### src/rtl/uart_pkg.sv
// uart_pkg: parity-mode constants, transmitter state type and parity helper
// shared by the UART transmit slice.
package uart_pkg;

    localparam int PARITY_NONE = 0;
    localparam int PARITY_EVEN = 1;
    localparam int PARITY_ODD  = 2;

    typedef enum logic [2:0] {
        IDLE,
        START,
        DATA,
        PARITY,
        STOP
    } tx_state_e;

    function automatic logic parity_of(input logic [8:0] d, input int mode);
        return (mode == PARITY_ODD) ? ~(^d) : ^d;
    endfunction

endpackage

### src/rtl/uart_tx_fifo.sv
// uart_tx_fifo: synchronous word buffer with count-based full/empty,
// sitting between the tx handshake and the frame FSM.
module uart_tx_fifo
    import uart_pkg::*;
#(
    parameter int DEPTH = 4,
    parameter int WIDTH = 8
) (
    input  logic             clk,
    input  logic             rst,
    input  logic             wr_en,
    input  logic [WIDTH-1:0] wr_data,
    input  logic             rd_en,
    output logic [WIDTH-1:0] rd_data,
    output logic             full,
    output logic             empty
);

    localparam int AW = $clog2(DEPTH);
    localparam logic [AW:0] CNT_FULL = (AW+1)'(DEPTH);

    logic [WIDTH-1:0] mem [DEPTH];
    logic [AW-1:0]    wr_ptr;
    logic [AW-1:0]    rd_ptr;
    logic [AW:0]      count;
    logic             push;
    logic             pop;

    assign full    = (count == CNT_FULL);
    assign empty   = (count == '0);
    assign push    = wr_en && !full;
    assign pop     = rd_en && !empty;
    assign rd_data = mem[rd_ptr];

    always_ff @(posedge clk) begin
        if (push) begin
            mem[wr_ptr] <= wr_data;
        end
    end

    always_ff @(posedge clk) begin
        if (rst) begin
            wr_ptr <= '0;
            rd_ptr <= '0;
            count  <= '0;
        end else begin
            if (push) begin
                wr_ptr <= wr_ptr + 1'b1;
            end
            if (pop) begin
                rd_ptr <= rd_ptr + 1'b1;
            end
            unique case ({push, pop})
                2'b10:   count <= count + 1'b1;
                2'b01:   count <= count - 1'b1;
                default: count <= count;
            endcase
        end
    end

endmodule

### src/rtl/uart_tx_cfg.sv
// uart_tx_cfg: configurable UART transmitter (start, data LSB first, parity,
// stop). Define UART_TX_FIFO_EN to place a FIFO_DEPTH-word buffer ahead of the FSM.
module uart_tx_cfg
    import uart_pkg::*;
#(
    parameter int CLKS_PER_BIT = 10,
    parameter int DATA_BITS    = 8,
    parameter int PARITY_MODE  = 1,
    parameter int STOP_BITS    = 1,
    parameter int FIFO_DEPTH   = 4
) (
    input  logic                 clk,
    input  logic                 rst,
    input  logic                 tx_valid,
    input  logic [DATA_BITS-1:0] tx_data,
    output logic                 tx_ready,
    output logic                 txd,
    output logic                 busy,
    output logic                 done
);

    if (CLKS_PER_BIT < 2) begin : g_bad_cpb
        $error("CLKS_PER_BIT must be >= 2");
    end
    if (DATA_BITS < 5 || DATA_BITS > 9) begin : g_bad_db
        $error("DATA_BITS must be 5..9");
    end
    if (PARITY_MODE < 0 || PARITY_MODE > 2) begin : g_bad_pm
        $error("PARITY_MODE must be 0, 1 or 2");
    end
    if (STOP_BITS < 1 || STOP_BITS > 2) begin : g_bad_sb
        $error("STOP_BITS must be 1 or 2");
    end
    if (FIFO_DEPTH < 2 || (FIFO_DEPTH & (FIFO_DEPTH - 1)) != 0) begin : g_bad_fd
        $error("FIFO_DEPTH must be a power of two >= 2");
    end

    localparam int CW = $clog2(CLKS_PER_BIT);
    localparam logic [CW-1:0] CLK_LAST  = CW'(CLKS_PER_BIT - 1);
    localparam logic [3:0]    DATA_LAST = 4'(DATA_BITS - 1);
    localparam logic [3:0]    STOP_LAST = 4'(STOP_BITS - 1);

    tx_state_e            state_q, state_d;
    logic [CW-1:0]        clk_q, clk_d;
    logic [3:0]           idx_q, idx_d;
    logic [DATA_BITS-1:0] sh_q, sh_d;
    logic                 par_q, par_d;
    logic                 done_q, done_d;
    logic                 load;
    logic [DATA_BITS-1:0] load_data;
    logic                 tick;

`ifdef UART_TX_FIFO_EN
    logic fifo_full;
    logic fifo_empty;

    uart_tx_fifo #(
        .DEPTH (FIFO_DEPTH),
        .WIDTH (DATA_BITS)
    ) u_fifo (
        .clk     (clk),
        .rst     (rst),
        .wr_en   (tx_valid && tx_ready),
        .wr_data (tx_data),
        .rd_en   (load),
        .rd_data (load_data),
        .full    (fifo_full),
        .empty   (fifo_empty)
    );

    assign tx_ready = !fifo_full && !rst;
    assign load     = (state_q == IDLE) && !fifo_empty;
`else
    assign tx_ready  = (state_q == IDLE) && !rst;
    assign load      = tx_valid && tx_ready;
    assign load_data = tx_data;
`endif

    assign tick = (clk_q == CLK_LAST);
    assign busy = (state_q != IDLE);
    assign done = done_q;

    always_comb begin
        state_d = state_q;
        clk_d   = clk_q;
        idx_d   = idx_q;
        sh_d    = sh_q;
        par_d   = par_q;
        done_d  = 1'b0;
        unique case (state_q)
            IDLE: begin
                if (load) begin
                    state_d = START;
                    clk_d   = '0;
                    idx_d   = '0;
                    sh_d    = load_data;
                    par_d   = parity_of(9'(load_data), PARITY_MODE);
                end
            end
            START: begin
                clk_d = clk_q + 1'b1;
                if (tick) begin
                    state_d = DATA;
                    clk_d   = '0;
                end
            end
            DATA: begin
                clk_d = clk_q + 1'b1;
                if (tick) begin
                    clk_d = '0;
                    sh_d  = sh_q >> 1;
                    idx_d = idx_q + 4'd1;
                    if (idx_q == DATA_LAST) begin
                        idx_d   = '0;
                        state_d = (PARITY_MODE != PARITY_NONE) ? PARITY : STOP;
                    end
                end
            end
            PARITY: begin
                clk_d = clk_q + 1'b1;
                if (tick) begin
                    state_d = STOP;
                    clk_d   = '0;
                end
            end
            STOP: begin
                clk_d = clk_q + 1'b1;
                if (tick) begin
                    clk_d = '0;
                    idx_d = idx_q + 4'd1;
                    // done lands on the first IDLE cycle, where a reload may also occur
                    if (idx_q == STOP_LAST) begin
                        idx_d   = '0;
                        state_d = IDLE;
                        done_d  = 1'b1;
                    end
                end
            end
            default: state_d = IDLE;
        endcase
    end

    always_comb begin
        txd = 1'b1;
        unique case (state_q)
            START:   txd = 1'b0;
            DATA:    txd = sh_q[0];
            PARITY:  txd = par_q;
            default: txd = 1'b1;
        endcase
    end

    always_ff @(posedge clk) begin
        if (rst) begin
            state_q <= IDLE;
            clk_q   <= '0;
            idx_q   <= '0;
            sh_q    <= '0;
            par_q   <= 1'b0;
            done_q  <= 1'b0;
        end else begin
            state_q <= state_d;
            clk_q   <= clk_d;
            idx_q   <= idx_d;
            sh_q    <= sh_d;
            par_q   <= par_d;
            done_q  <= done_d;
        end
    end

endmodule

### config.mk
export PLATFORM = asap7
export DESIGN_NAME = uart_tx_cfg
export DESIGN_NICKNAME = d
export VERILOG_FILES = /design/src/rtl/uart_pkg.sv /design/src/rtl/uart_tx_fifo.sv /design/src/rtl/uart_tx_cfg.sv
export SDC_FILE = /design/constraint.sdc
export NUM_CORES = 1
export LEC_CHECK = 0
export BUFFER_PORTS_ARGS = -buffer_cell BUFx2_ASAP7_75t_R
export CAP_MARGIN = 40
export CORE_MARGIN = 1
export CORE_UTILIZATION = 40
export CORNER = TC
export CTS_CLUSTER_DIAMETER = 10
export DETAILED_ROUTE_END_ITERATION = 8
export SYNTH_ARGS = -nofsm -noshare
export SYNTH_HDL_FRONTEND = slang
export SYNTH_HIERARCHICAL = 1
export SYNTH_MINIMUM_KEEP_SIZE = 0
export SYNTH_SLANG_ARGS = --single-unit
### constraint.sdc
# times in ps, capacitances in fF
create_clock -name clk -period 396 [get_ports clk]
set_clock_uncertainty 20 [all_clocks]
set_input_delay 59.4 -clock clk [delete_from_list [all_inputs] [get_ports clk]]
set_output_delay 59.4 -clock clk [all_outputs]
set_load 3 [all_outputs]
==> flow_summary.ini, run 1 <==
[global_routing]
grt_pass1_wl_um = 551
grt_overflow = 0
grt_pass1_vias = 1293
grt_use_total_pct = 5.32
grt_max_degree = 19

[worst_setup_path]
crit_type = reg2out
path_max_fanout = 8
required_ps = 317
start_kind = register
crit_path_end_kind = output port
cp_data_arrival_time_ps = 251

[route]
via_per_inst = 6.28
dr_total_vias = 1370
drt-initial-drc-count = 46
route.detailed.drc = 0
post_drt_wl_per_cell_um = 1.52
firstDrtPassIters = 2
drtAntennaViolNets = 0
wirelength_um = 332

[power_and_ir_drop]
power.total_w = 0.000138
combPwrFrac_pct = 21.0
powerDensity_nw_per_um2 = 6260
power.clock.fraction_pct = 28.3
p_int_w = 0.000101
leakage_nw = 18.2
p_sw_share_pct = 27.4
p_sw_w = 0.0000379
p_seq_share_pct = 50.7
vdd_drop_max_mv = 1.37

[yosys]
synth_top_flop_cell = DFFHQNx1
yosysMostFrequentCell = DFFHQNx1
synth.top_cells.by_area = DFFHQNx1, XNOR2x2, AO21x1
synth_warnings = 32
ys_ff_latch = 21
syn_avg_cell_area_um2 = 0.129
synth_area_um2 = 20.3
yosysTopAreaCellShare_pct = 30.2
async_reset_ff_share_pct = 0
synth.net_count = 168
yosysTopAreaCell = DFFHQNx1
synth_seq_area_share_pct = 30.2
synth_common_cells = DFFHQNx1, AO21x1, NAND2x1, NOR2x1, INVx1
synthCells = 157
ys_types = 32

[clock_network]
ctsResizeCount = 0
ctsRootBufferMaster = BUFx2
clock_latency_ps = 49
post-cts-setup-buffers = 0
path_clk_slew_ps = 39
cts_inserted_buffers = 3
h-tree-depth = 1
tritoncts = done
clock-sinks = 21
ctsHoldBuffers = 0
cts_buffer_depth = 2

[layout]
instances_no_fill = 218
drive_above_1_share_pct = 34.9
diodes = 0
fin_area_um2 = 22.1
final-seq-area_um2 = 6.12
multi_input_area_um2 = 12.1
area_growth_syn_to_layout_pct = 9.07
fillers = 254
layout.nets = 178

[floorplanning]
fp.coreArea_um2 = 49.7
die_y_um = 9.12
rows = 26
initial_core_util_pct = 40.8
dieArea_um2 = 83.1
dieWidth_um = 9.12
ios = 15

[sta]
tightestPinTransition_ps = 136
rsz0062_at_grt = false
finalSetupViolCount = 0
layout_setup_ws_ps = 65.3
min_period_over_period_pct = 83.5
maxSlewViolCount = 0
min_period_ps = 331
finalSetupTns_ps = 0
final-hold-violation-count = 0
relSlewSlack_pct = 57.4
timing.fmax_mhz = 3020

[job]
drv_cap = 0

[placed_design]
hpwl_um = 244
port_buffers = 14
gp_congestion = 0.505
placed_area_um2 = 21.7
place_ws_ps = 82.4
dp.cells = 214

[run_status]
status = finished, final reports clean

[hold_path]
hp-class = in2reg
area by class of cell:
class	count	share of cell area, %
inverter	14	2.97
multi-input combinational	110	54.7
clock buffer	4	1.91
tap	52	6.86
sequential	21	27.7
timing repair buffer	17	5.80
cells by family (layout without fill, tap and decap cells):
| kind of cell | after synthesis | after routing | synth area share (%) |
|---|---|---|---|
| AO/OA/AOI/OAI | 41 | 41 | 21.9 |
| XOR/XNOR | 11 | 11 | 8.78 |
| flip-flops | 21 | 21 | 30.2 |
| buffers and inverters | 26 | 35 | 10.1 |
| AND/OR/NAND/NOR | 58 | 58 | 29.0 |
power by group through the flow:
stage | clock [W] | combinational (W) | sequential (W)
floorplan | 0 | 0.0000269 | 0.0000718
global placement | 0 | 0.0000290 | 0.0000730
detailed placement | 0 | 0.0000292 | 0.0000730
CTS | 0.0000400 | 0.0000292 | 0.0000702
global route | 0.0000413 | 0.0000305 | 0.0000704
finish | 0.0000392 | 0.0000291 | 0.0000702
flip-flops by register name (all words and copies together), names as in the netlist:
register	flops
sh_q	8
clk_q	4
idx_q	4
state_q	3
done	1
par_q	1
layout by cell type (no fill, tap or decap), types with 2 or more instances in the layout:
| cell type | synthesis | routed |
|---|---|---|
| AOI21x1 | 7 | 7 |
| BUFx2 | 3 | 17 |
| XNOR2x2 | 9 | 9 |
| NAND3x1 | 2 | 2 |
| INVx1 | 11 | 11 |
| OAI21x1 | 3 | 3 |
| OA211x2 | 8 | 8 |
| DFFHQNx1 | 21 | 21 |
| INVx2 | 3 | 3 |
| OR3x1 | 6 | 6 |
| AND4x1 | 4 | 4 |
| NOR2x1 | 12 | 12 |
| NAND2x1 | 12 | 12 |
| OR4x1 | 2 | 2 |
| AND3x1 | 7 | 7 |
| AND5x1 | 2 | 2 |
| BUFx3 | 2 | 3 |
| AND2x2 | 6 | 6 |
| OA21x2 | 6 | 6 |
| AO21x1 | 14 | 14 |
stage by stage:
stage / util, % / hold slack, ps
global route: 44.5 / 9.72
floorplan: - / 40.4
CTS: 44.5 / 10.2
finish: 44.5 / 11.5
global placement: 43.7 / 42.9
detailed placement: 43.7 / 44.8
worst max-delay path, cell delays in order (launching register included):
cell and delay, ps:
DFFHQNx1 91, INVx1 40, OA21x2 30, OAI21x1 9, BUFx2 30
layer usage:
layer	GRT usage (%)	up-vias	wire length, um
M1	-	555	-
M3	10.2	60	155
M7	0	-	0
M2	12.2	742	139
M6	0	0	0
M4	1.59	13	23
M5	1.93	0	14
worst paths after layout:
check,from,end,slack (ps),cells after the start
worst max-delay path,state_q[0],txd,65,4
worst min-delay path,rst,sh_q[7],11,2
worst max register to register,state_q[1],sh_q[7],81,5
worst min register to register,par_q,par_q,43,2
No activity file was read; power rests on OpenSTA's default activity.
==> inputs of run 2 (changes only) <==
- clock period: 396 -> 290 ps (I/O delays scaled with it)
==> run 2 against run 1 <==
Wire length increased by 4.5%. Sequential share of layout area is 1.9 points lower. Register-to-register slack got worse by 62 ps. Combinational power is 60% higher. Count of clock-buffer cells in the layout unchanged. Total power is 41% higher. Worst hold slack got worse by 7.9 ps. Core utilization is 3.3 points higher. Critical path depth increased by 1. Final cell count grew 7.3%. Critical path type unchanged. Largest power group unchanged.
==> flow_summary.ini, run 2 (synthesis gave the netlist of run 1 again) <==
[run_status]
status = finished, final reports clean

[sta]
min_period_over_period_pct = 97.1
finalSetupTns_ps = 0
relSlewSlack_pct = 82.1
min_period_ps = 282
rsz0062_at_grt = false
timing.fmax_mhz = 3550
finalSetupViolCount = 0
tightestPinTransition_ps = 57.2
final-hold-violation-count = 0
maxSlewViolCount = 0

[clock_network]
tritoncts = done
ctsRootBufferMaster = BUFx2
cts_buffer_depth = 2
h-tree-depth = 1
cts_inserted_buffers = 3
clock_latency_ps = 49
path_clk_slew_ps = 41
clock-sinks = 21

[global_routing]
grt_pass1_wl_um = 579
grt_max_degree = 17
grt_overflow = 0
grt_pass1_vias = 1396
grt_use_total_pct = 5.60

[hold_path]
hp-class = in2reg
min_from = tx_data[7]
min_path_cells = 4
min_to = sh_q[7]

[worst_setup_path]
path_max_fanout = 12
r2r_slack_ps = 18
cp_data_arrival_time_ps = 218
crit_type = reg2out
r2r-end = idx_q[3]
reg2regPathDepth = 6
crit_path_end_kind = output port
required_ps = 227
r2r_start = clk_q[3]
start_kind = register

[floorplanning]
die_y_um = 9.12
fp.coreArea_um2 = 49.7
rows = 26
initial_core_util_pct = 40.8
dieWidth_um = 9.12
ios = 15
dieArea_um2 = 83.1

[power_and_ir_drop]
power.clock.fraction_pct = 27.8
p_sw_w = 0.0000536
vdd_drop_max_mv = 1.79
leakage_nw = 21.5
p_sw_share_pct = 27.5
power.total_w = 0.000195
p_seq_share_pct = 48.4
powerDensity_nw_per_um2 = 8220
combPwrFrac_pct = 23.8
p_int_w = 0.000142

[layout]
multi_input_area_um2 = 12.1
fin_util_pct = 47.8
area_growth_syn_to_layout_pct = 17.2
final_cell_mix = DFFHQNx1, BUFx2, AO21x1, BUFx3
reg.largest.list = sh_q x8, clk_q x4, idx_q x4
largest_register_ffs = 8
mostFrequentLayoutCell = DFFHQNx1
layout.nets = 194
drive_above_1_share_pct = 41.8
diodes = 0
fillers = 255
instances_no_fill = 234
final-seq-area_um2 = 6.14
top_register = sh_q
fin_area_um2 = 23.8

[route]
drtAntennaViolNets = 0
route.detailed.drc = 0
wirelength_um = 347
firstDrtPassIters = 3
dr_total_vias = 1419
via_per_inst = 6.06
drt-initial-drc-count = 17
post_drt_wl_per_cell_um = 1.48

[job]
drv_cap = 0

[placed_design]
dp.cells = 228
hpwl_um = 267
gp_congestion = 0.503
placed_area_um2 = 23.1
port_buffers = 14
==> run 2: per-layer routing <==
layer  vias to the layer above  routed length, um  track usage, %  share of wire, %
M7                           -                  0               0                 0
M6                           0                  0               0                 0
M5                           0                 12            1.50               3.5
M1                         586                  -               -                 -
M3                          52                169            11.7                49
M4                          11                 18            1.49               5.2
M2                         770                146            12.3                42
==> run 2: layout make-up <==
cell class	instances	share of cell area [%]
repair buffers	33	12.2
multi-input cells	110	51.0
clock buffers	4	1.78
inverters	14	2.82
flip-flops and latches	21	25.8
well taps	52	6.38
==> run 2: what timing repair did <==
| item | in CTS | in global routing |
|---|---|---|
| hold buffers | 1 | 0 |
| gates resized for setup | 2 | 0 |
| endpoints found under the hold margin | 1 | 0 |
| setup buffers | 1 | 0 |
| endpoints found under the setup margin | 1 | 0 |
==> run 2: power groups by stage <==
stage                     logic [W]  registers, W  clock network [W]
after detailed placement  0.0000451     0.0000989                  0
after global routing      0.0000485     0.0000947          0.0000567
after CTS                 0.0000468     0.0000944          0.0000547
final                     0.0000465     0.0000944          0.0000543
after floorplan           0.0000367     0.0000980                  0
after global placement    0.0000446     0.0000989                  0
==> run 2: how the worst max path moves through the flow <==
| stage | from | to | slack [ps] | cells after the start |
|---|---|---|---|---|
| after floorplan | clk_q[0] | idx_q[1] | 10 | 6 |
| after global placement | state_q[2] | idx_q[3] | 24 | 6 |
| after detailed placement | clk_q[3] | idx_q[3] | 19 | 6 |
| after CTS | state_q[1] | txd | 8 | 5 |
| after global routing | state_q[1] | txd | 0.5 | 5 |
| final | state_q[1] | txd | 8 | 5 |
==> run 2: stage by stage <==
stage / hold WS, ps / setup WS, ps
floorplan: 37.4 / 9.76
global placement: 44.6 / 24.0
detailed placement: 44.8 / 18.8
CTS: 3.63 / 7.65
global route: 3.75 / 0.502
finish: 3.51 / 8.28
==> run 2: worst max-delay path, cell delays in order (launching register included) <==
cell,delay [ps]
DFFHQNx1,60
BUFx6f,28
INVx2,16
AND3x1,28
OAI21x1,11
BUFx2,25
==> inputs of run 3 (changes only) <==
- CELL_PAD_IN_SITES_DETAIL_PLACEMENT: default -> 1
- CELL_PAD_IN_SITES_GLOBAL_PLACEMENT: default -> 1
- PLACE_DENSITY_LB_ADDON: default -> 0.1
==> run 3 against run 2 <==
Non-clock buffer count rose by 4. Wire length rose by 12%. Count of clock-buffer cells in the layout did not move. Fmax barely moved. Sequential power barely moved. Critical path depth rose by 1. Total power fell by 5.7%. Register-to-register slack got worse by 10 ps. Flip-flop and latch count did not move. Critical path type is now reg2reg.
==> flow_summary.ini, run 3 (synthesis gave the netlist of run 1 again) <==
[clock_network]
cts_inserted_buffers = 3
ctsRootBufferMaster = BUFx2
clock-sinks = 21
clock_latency_ps = 48
tritoncts = done
path_clk_slew_ps = 39
cts_buffer_depth = 2
h-tree-depth = 1

[layout]
drive_above_1_share_pct = 44.1
mostFrequentLayoutCell = BUFx2
top_register = sh_q
instances_no_fill = 238
diodes = 0
largest_register_ffs = 8
reg.largest.list = sh_q x8, clk_q x4, idx_q x4
layout.nets = 198
fin_util_pct = 48.3
area_growth_syn_to_layout_pct = 18.4
final_cell_mix = BUFx2, DFFHQNx1, BUFx3, AO21x1

[route]
drtAntennaViolNets = 0
via_per_inst = 6.07
wl_m3_um = 196
m2_length_um = 158
drt-initial-drc-count = 18
post_drt_wl_per_cell_um = 1.63
dr_total_vias = 1445
route.detailed.drc = 0
wl_m4_um = 20
wirelength_um = 388
firstDrtPassIters = 3

[sta]
holdWs_ps = 3.78
relSlewSlack_pct = 80.3
finalSetupTns_ps = 0
finalSetupViolCount = 0
rsz0062_at_grt = false
maxSlewViolCount = 0
tightestPinTransition_ps = 62.9
timing.fmax_mhz = 3550
min_period_ps = 282
min_period_over_period_pct = 97.2
layout_setup_ws_ps = 8.04
final-hold-violation-count = 0

[power_and_ir_drop]
leakage_nw = 22.1
p_sw_w = 0.0000528
p_sw_share_pct = 28.7
combPwrFrac_pct = 25.9
powerDensity_nw_per_um2 = 7670
p_seq_share_pct = 51.4
p_int_w = 0.000131
power.clock.fraction_pct = 22.8
vdd_drop_max_mv = 1.77

[floorplanning]
die_y_um = 9.12
dieWidth_um = 9.12
ios = 15
fp.coreArea_um2 = 49.7
initial_core_util_pct = 40.8
rows = 26
dieArea_um2 = 83.1

[placed_design]
hpwl_um = 295
dp.cells = 229
gp_congestion = 0.524
port_buffers = 14
place_ws_ps = 3.46

[worst_setup_path]
crit_chain = BUFx3 -> NAND2x1 -> XNOR2x2 -> AO21x1 -> XNOR2x2 -> AND2x2
slowest_stage = DFFHQNx2
cp_data_arrival_time_ps = 303
crit_path_end_kind = register
path_max_fanout = 7
crit_type = reg2reg
path_common_cell = XNOR2x2
required_ps = 311
cpPeakStageDelay_ps = 81
start_kind = register

[global_routing]
grt_pass1_wl_um = 646
grt_pass1_vias = 1465
grt_max_degree = 17
grt_overflow = 0
grt_use_total_pct = 6.27

[job]
drv_cap = 0

[run_status]
status = finished, final reports clean

[hold_path]
hp-class = in2reg
-- run 3: cell types whose count changed in the layout (fill, tap and decap cells not counted) --
| cell | delta |
|---|---|
| BUFx3 | +4 |
| DFFHQNx1 | -2 |
| DFFHQNx2 | +2 |
| BUFx10 | -1 |
| BUFx2 | +1 |
-- run 3: what timing repair did --
item | 4_1_cts | 5_1_grt
endpoints found under the hold margin | 1 | 0
cloned | 0 | 0
gates resized for setup | 2 | 5
endpoints found under the setup margin | 2 | 2
hold buffers | 1 | 0
setup buffers | 2 | 2
-- run 3: stage by stage --
stage	instance area, um2	power (W)
CTS	23.7	0.000183
floorplan	20.3	0.000135
detailed placement	23.1	0.000144
global placement	23.1	0.000143
finish	24.0	0.000184
global route	24.0	0.000189
-- run 3: cell type report --
cell class / instances / area (um2)
well taps: 52 / 1.52
repair buffers: 37 / 3.25
fillers: 345 / 25.7
inverters: 14 / 0.671
multi-input cells: 110 / 12.1
clock buffers: 4 / 0.292
flip-flops and latches: 21 / 6.17
-- run 3: metal layers --
metal,track usage (%),part of all wire (%)
M4,1.54,5.2
M5,1.72,3.1
M7,0,0
M3,13.5,51
M6,0,0
M2,13.5,41
-- run 3: final timing paths --
check / endpoint / cells after the start / from / slack, ps
max reg2reg: clk_q[3] / 6 / state_q[1] / 8
min: sh_q[7] / 4 / tx_data[7] / 4
min reg2reg: par_q / 2 / par_q / 43
max: clk_q[3] / 6 / state_q[1] / 8
-- run 3: worst max-delay path: cells and delay by family (launching register included) --
family | cells | cell delay (ps)
buffers and inverters | 1 | 32
XOR/XNOR | 2 | 76
AND/OR/NAND/NOR | 2 | 37
flip-flops | 1 | 81
AO/OA/AOI/OAI | 1 | 28
-- run 3: power by group through the flow --
stage	Sequential (W)	Clock (W)	Combinational, W
6_report	0.0000945	0.0000419	0.0000476
5_1_grt	0.0000948	0.0000448	0.0000498
4_1_cts	0.0000945	0.0000423	0.0000463
3_5_place_dp	0.0000992	0	0.0000444
3_3_place_gp	0.0000990	0	0.0000441
2_1_floorplan	0.0000980	0	0.0000367
